[config.mk]
export PLATFORM = asap7
export DESIGN_NAME = mul_arbiter
export DESIGN_NICKNAME = d
export VERILOG_FILES = /design/src/rtl/mul_arbiter.sv
export SDC_FILE = /design/constraint.sdc
export NUM_CORES = 1
export LEC_CHECK = 0
export BUFFER_PORTS_ARGS = -buffer_cell BUFx3_ASAP7_75t_R
export CAP_MARGIN = 10
export CORE_ASPECT_RATIO = 1.5
export CORE_MARGIN = 1
export CORE_UTILIZATION = 54
export CORNER = TC
export CTS_BUF_LIST = BUFx16f_ASAP7_75t_R
export DETAILED_ROUTE_END_ITERATION = 16
export GPL_TIMING_DRIVEN = 0
export PLACE_DENSITY = 0.95
export SLEW_MARGIN = 20
export SYNTH_ARGS = -nofsm -noshare
export SYNTH_HDL_FRONTEND = slang
export SYNTH_SLANG_ARGS = --single-unit
[constraint.sdc]
# times in ps, capacitances in fF
create_clock -name clk -period 750 [get_ports clk]
set_clock_uncertainty 10 [all_clocks]
set_input_delay 75 -clock clk [delete_from_list [all_inputs] [get_ports clk]]
set_output_delay 75 -clock clk [all_outputs]
set_load 3 [all_outputs]
[src/rtl/mul_arbiter.sv]
// Round-robin arbiter that shares one shift-add multiplier slave among NREQ requesters.
// It grants one requester, issues its operands, waits for completion or a watchdog timeout, and returns the product.
module mul_arbiter #(
  parameter int NREQ    = 4,
  parameter int IDW     = 2,
  parameter int TIMEOUT = 64
) (
  input  logic                 clk,
  input  logic                 rst,
  input  logic [NREQ-1:0]      req,
  input  logic [NREQ*16-1:0]   a_in,
  input  logic [NREQ*16-1:0]   b_in,
  output logic [NREQ-1:0]      gnt,
  output logic                 done,
  output logic [IDW-1:0]       resp_id,
  output logic [31:0]          result,
  output logic                 err,
  output logic                 busy,
  output logic                 valid_signal,
  output logic                 start_calc,
  output logic [15:0]          A_out,
  output logic [15:0]          B_out,
  input  logic [31:0]          read_data,
  input  logic                 ready_signal
);

  localparam int WDW = $clog2(TIMEOUT + 1);

  typedef enum logic [2:0] {
    S_IDLE,
    S_ISSUE,
    S_WAIT_LOW,
    S_WAIT_HIGH,
    S_RESP
  } state_t;

  // Slave handshake: valid_signal and start_calc pulse together for exactly one
  // cycle (ISSUE). ready_signal is a level from the slave; it must first be seen
  // low (WAIT_LOW) before a high level (WAIT_HIGH) counts as completion.
  state_t           state;
  state_t           state_nx;

  logic [IDW-1:0]   ptr;
  logic [IDW-1:0]   id;
  logic [WDW-1:0]   wd;

  logic             found;
  logic [IDW-1:0]   pick;
  logic [15:0]      a_sel;
  logic [15:0]      b_sel;
  logic             wd_expired;

  logic [NREQ-1:0]  gnt_d;
  logic [15:0]      a_d;
  logic [15:0]      b_d;
  logic [IDW-1:0]   id_d;
  logic [IDW-1:0]   ptr_d;
  logic             valid_d;
  logic             done_d;
  logic [IDW-1:0]   resp_id_d;
  logic [31:0]      result_d;
  logic             err_d;
  logic [WDW-1:0]   wd_d;

  assign busy       = (state != S_IDLE);
  assign wd_expired = (wd == WDW'(TIMEOUT - 1));

  // Rotating search: for distance i, only the requester at (ptr + i) mod NREQ
  // matches, so the first hit is the nearest set bit after ptr.
  always_comb begin
    found = 1'b0;
    pick  = '0;
    for (int i = 1; i <= NREQ; i++) begin
      for (int k = 0; k < NREQ; k++) begin
        if (!found && req[k] && (ptr == IDW'((k - i + NREQ) % NREQ))) begin
          found = 1'b1;
          pick  = IDW'(k);
        end
      end
    end
  end

  always_comb begin
    a_sel = '0;
    b_sel = '0;
    for (int k = 0; k < NREQ; k++) begin
      if (pick == IDW'(k)) begin
        a_sel = a_in[16*k +: 16];
        b_sel = b_in[16*k +: 16];
      end
    end
  end

  // State register together with all registered outputs.
  always_ff @(posedge clk) begin
    if (rst) begin
      state        <= S_IDLE;
      gnt          <= '0;
      A_out        <= '0;
      B_out        <= '0;
      id           <= '0;
      ptr          <= IDW'(NREQ - 1);
      valid_signal <= 1'b0;
      start_calc   <= 1'b0;
      done         <= 1'b0;
      resp_id      <= '0;
      result       <= '0;
      err          <= 1'b0;
      wd           <= '0;
    end else begin
      state        <= state_nx;
      gnt          <= gnt_d;
      A_out        <= a_d;
      B_out        <= b_d;
      id           <= id_d;
      ptr          <= ptr_d;
      valid_signal <= valid_d;
      start_calc   <= valid_d;
      done         <= done_d;
      resp_id      <= resp_id_d;
      result       <= result_d;
      err          <= err_d;
      wd           <= wd_d;
    end
  end

  always_comb begin
    state_nx = state;
    case (state)
      S_IDLE:      if (found) state_nx = S_ISSUE;
      S_ISSUE:     state_nx = S_WAIT_LOW;
      S_WAIT_LOW: begin
        if (!ready_signal)   state_nx = S_WAIT_HIGH;
        else if (wd_expired) state_nx = S_RESP;
      end
      S_WAIT_HIGH: begin
        if (ready_signal)    state_nx = S_RESP;
        else if (wd_expired) state_nx = S_RESP;
      end
      S_RESP:      state_nx = S_IDLE;
      default:     state_nx = S_IDLE;
    endcase
  end

  // Next values of the registered outputs, decoded from the current state and transition.
  always_comb begin
    gnt_d     = gnt;
    a_d       = A_out;
    b_d       = B_out;
    id_d      = id;
    ptr_d     = ptr;
    valid_d   = 1'b0;
    done_d    = 1'b0;
    resp_id_d = resp_id;
    result_d  = result;
    err_d     = err;
    wd_d      = wd;
    case (state)
      S_IDLE: begin
        if (found) begin
          gnt_d   = NREQ'(1) << pick;
          a_d     = a_sel;
          b_d     = b_sel;
          id_d    = pick;
          ptr_d   = pick;
          valid_d = 1'b1;
        end
      end
      S_ISSUE: wd_d = '0;
      S_WAIT_LOW, S_WAIT_HIGH: begin
        wd_d = wd + WDW'(1);
        if (state_nx == S_RESP) begin
          done_d    = 1'b1;
          resp_id_d = id;
          // Completion wins over a timeout landing in the same cycle.
          if (state == S_WAIT_HIGH && ready_signal) begin
            result_d = read_data;
            err_d    = 1'b0;
          end else begin
            err_d    = 1'b1;
          end
        end
      end
      S_RESP: gnt_d = '0;
      default: ;
    endcase
  end

endmodule

==> flow_metrics.tcl <==
set metrics [dict create \
    crit_top_cell "NAND2x1" \
    cts_sinks 87 \
    slew_violations 0 \
    synth.distinct_cells 28 \
    crit_path_max_incr_delay_ps 70 \
    drt_iter0_markers 184 \
    cap_viol_max_count 0 \
    clock_tree.root_cell "BUFx16f" \
    grt_pass1_wl_um 3214 \
    drive_above_1_share 0.5974 \
    ctsHoldBuffers 0 \
    p_leak_nw 99.95 \
    cts_tree "built" \
    critPathSlowestCell "DFFHQNx1" \
    clk_path_buf_depth 2 \
    holdCritPathClass "in -> reg" \
    wl_m3_um 1054 \
    syn_avg_cell_area_um2 0.1289 \
    routed_wl_um 2077 \
    fin_tns_setup_ps 0 \
    stdcell_count 953 \
    grt_max_degree 16 \
    synth.top_cell.area_share 0.3320 \
    ys_warn_count 1 \
    yosys.area.top_type "DFFHQNx1" \
    drt-m2-wl_um 613 \
    synth_ff_type "DFFHQNx1" \
    period_share 0.4200 \
    setup_violations 0 \
    tightestPinTransition_ps 71.57 \
    layout_min_cycle_time_ps 315.0 \
    num-fill-cells 677 \
    num_rows 53 \
    status "complete, no violations" \
    rrSetupSlack_ps 435 \
    vias 6683 \
    synth_seq_area_share 0.3320 \
    syn-cell-area_um2 76.41 \
    ys_ff_latch 87 \
    grt_pass1_vias 6774 \
    crit_chain "INVx1, NAND2x1, OR3x1, BUFx3, BUFx4f, NAND2x1, OA211x2" \
    synthTopCellsByArea "DFFHQNx1, OA31x2, OA21x2" \
    cts_max_level 3 \
    critPathArrivalTime_ps 346 \
    dp.cells 937 \
    antenna_cells 0 \
    initial_core_util 0.5524 \
    fmax_mhz 3175 \
    postLayoutCoreUtil 0.7571 \
    relSlewSlack 0.7764 \
    startpoint "state[1]$_SDFF_PP0_" \
    globalplace.congestion 0.5941 \
    syn_inst 593 \
    ios 242 \
    path_class "reg -> reg" \
    drc 0 \
    ir_drop_v 0.002125 \
    grt.overflow.total 0 \
    synthArstFlopShare 0 \
    required_ps 781 \
    area_delta_synth_final_pct 37.05 \
    numCtsBuffers 9 \
    fin_nets 1009 \
    cts_setup_buffers 0 \
    path_max_fanout 10 \
    dp_hpwl_um 1742 \
    ctsResizeCount 0 \
    clk_pin_slew_ps 14 \
    r2r-end "result[17]$_SDFFE_PP0P_" \
    routed_via_density 7.013 \
    die_x_um 11.71 \
    syn_nets 760 \
    crit_end "result[17]$_SDFFE_PP0P_" \
    rsz0062_at_grt "false" \
    top_layer_used "M5" \
    drtPass1Iterations 4 \
    die_area_um2 194.0 \
    wl_per_cell_um 2.179 \
    portBuffers 238 \
    hold_viol_final 0 \
    die_h_um 16.57 \
    worstSkewPairLatency_ps 48 \
    ant_nets 0 \
    grtUsageTotal 0.1272 \
    startpoint_type "flip-flop" \
    reg2regPathDepth 7 \
    power.density_mw_per_mm2 5772 \
    rr_startpoint "state[1]$_SDFF_PP0_" \
    core-area_um2 138.3 \
    dr_wl_m4_um 237 \
    worst_setup_path_end_kind "flip-flop" \
]
## worst max-delay path, delay by kind of cell (launching register included)
| family | cells | cell delay [ps] |
|---|---|---|
| AOI/OAI and AO/OA | 1 | 36 |
| buffers and inverters | 3 | 98 |
| and+or+nand+nor | 3 | 92 |
| DFF | 1 | 70 |
## kinds of logic (layout without fill, tap and decap cells)
| logic type | after synthesis | in the layout | synth area share |
|---|---|---|---|
| flops | 87 | 87 | 0.3320 |
| compound gates | 241 | 241 | 0.4165 |
| simple gates | 113 | 113 | 0.1372 |
| fa+ha+maj | 1 | 1 | 0.001717 |
| buf+inv | 151 | 405 | 0.1126 |
## power breakdown
group	switching, mW	internal, mW	leakage [nW]
combinational	0.119	0.124	73.6
clock	0.0595	0.120	6.91
sequential	0.00834	0.173	19.4
total	0.187	0.418	99.9
## cell usage in the layout, fill, tap and decap left out, types with 19 or more instances in the layout
cell type and n:
INVx1 92, OA31x2 46, BUFx2 44, AND4x1 35, BUFx3 251, OA211x2 37, DFFHQNx1 87, AO221x1 20
NAND2x1 40, OA21x2 98, AO32x1 19
## registers in the layout (all words and copies together), names as in the netlist
| register | flops |
|---|---|
| result | 32 |
| A_out | 16 |
| B_out | 16 |
| wd | 7 |
| gnt | 4 |
| state | 3 |
| id | 2 |
| ptr | 2 |
| resp_id | 2 |
| done | 1 |
| err | 1 |
| start_calc | 1 |
## Yosys cell counts, types with 2 or more instances
master and count:
NOR2x1 9, OR4x1 3, OA21x2 98, BUFx2 44, DFFHQNx1 87, BUFx3 13
BUFx4f 2, AND3x1 6, AO221x1 20, OR2x2 2, OR3x1 8, OAI21x1 2
OA31x2 46, AND4x1 35, OA211x2 37, AND2x2 8, AO32x1 19, AOI211x1 2
NAND2x1 40, INVx1 92, AO21x1 13
## per-stage QoR
step / hold slack, ps / area, um2 / worst slack (ps) / total power [mW]
after detailed placement: 54.03 / 100.3 / 417.5 / 0.4276
after global routing: 44.90 / 104.7 / 421.4 / 0.6184
after CTS: 45.54 / 104.7 / 435.0 / 0.6048
final: 45.93 / 104.7 / 435.0 / 0.6045
after global placement: 53.55 / 100.3 / 421.1 / 0.4227
after floorplan: 57.79 / 76.41 / 442.3 / 0.3596
## how the worst min path moves through the flow
| stage | slack (ps) | cells after the start | from | endpoint |
|---|---|---|---|---|
| 6_report | 46 | 2 | read_data[12] | result[12]$_SDFFE_PP0P_ |
| 2_1_floorplan | 58 | 2 | wd[6]$_SDFFE_PP0P_ | wd[6]$_SDFFE_PP0P_ |
| 5_1_grt | 45 | 2 | read_data[11] | result[11]$_SDFFE_PP0P_ |
| 3_5_place_dp | 54 | 2 | gnt[3]$_SDFFE_PP0P_ | gnt[3]$_SDFFE_PP0P_ |
| 4_1_cts | 46 | 2 | rst | wd[1]$_SDFFE_PP0P_ |
| 3_3_place_gp | 54 | 2 | gnt[3]$_SDFFE_PP0P_ | gnt[3]$_SDFFE_PP0P_ |
## cell type report
class,count,area (um2),share of cell area
Sequential cell,87,25.37,0.2422
Buffer,59,4.578,0.04371
Clock buffer,13,4.170,0.03982
Clock inverter,3,0.2333,0.002227
Timing Repair Buffer,238,20.82,0.1988
Tap cell,106,3.091,0.02951
Inverter,92,4.024,0.03842
Multi-Input combinational cell,355,42.44,0.4053
## routing by layer
layer | GRT usage | vias to the layer above
M3 | 0.2769 | 489
M4 | 0.04940 | 149
M6 | 0 | 0
M1 | - | 2632
M2 | 0.2232 | 3413
M5 | 0.06839 | 0
M7 | 0 | -
Note: power is estimated with default switching activity, not from simulation.
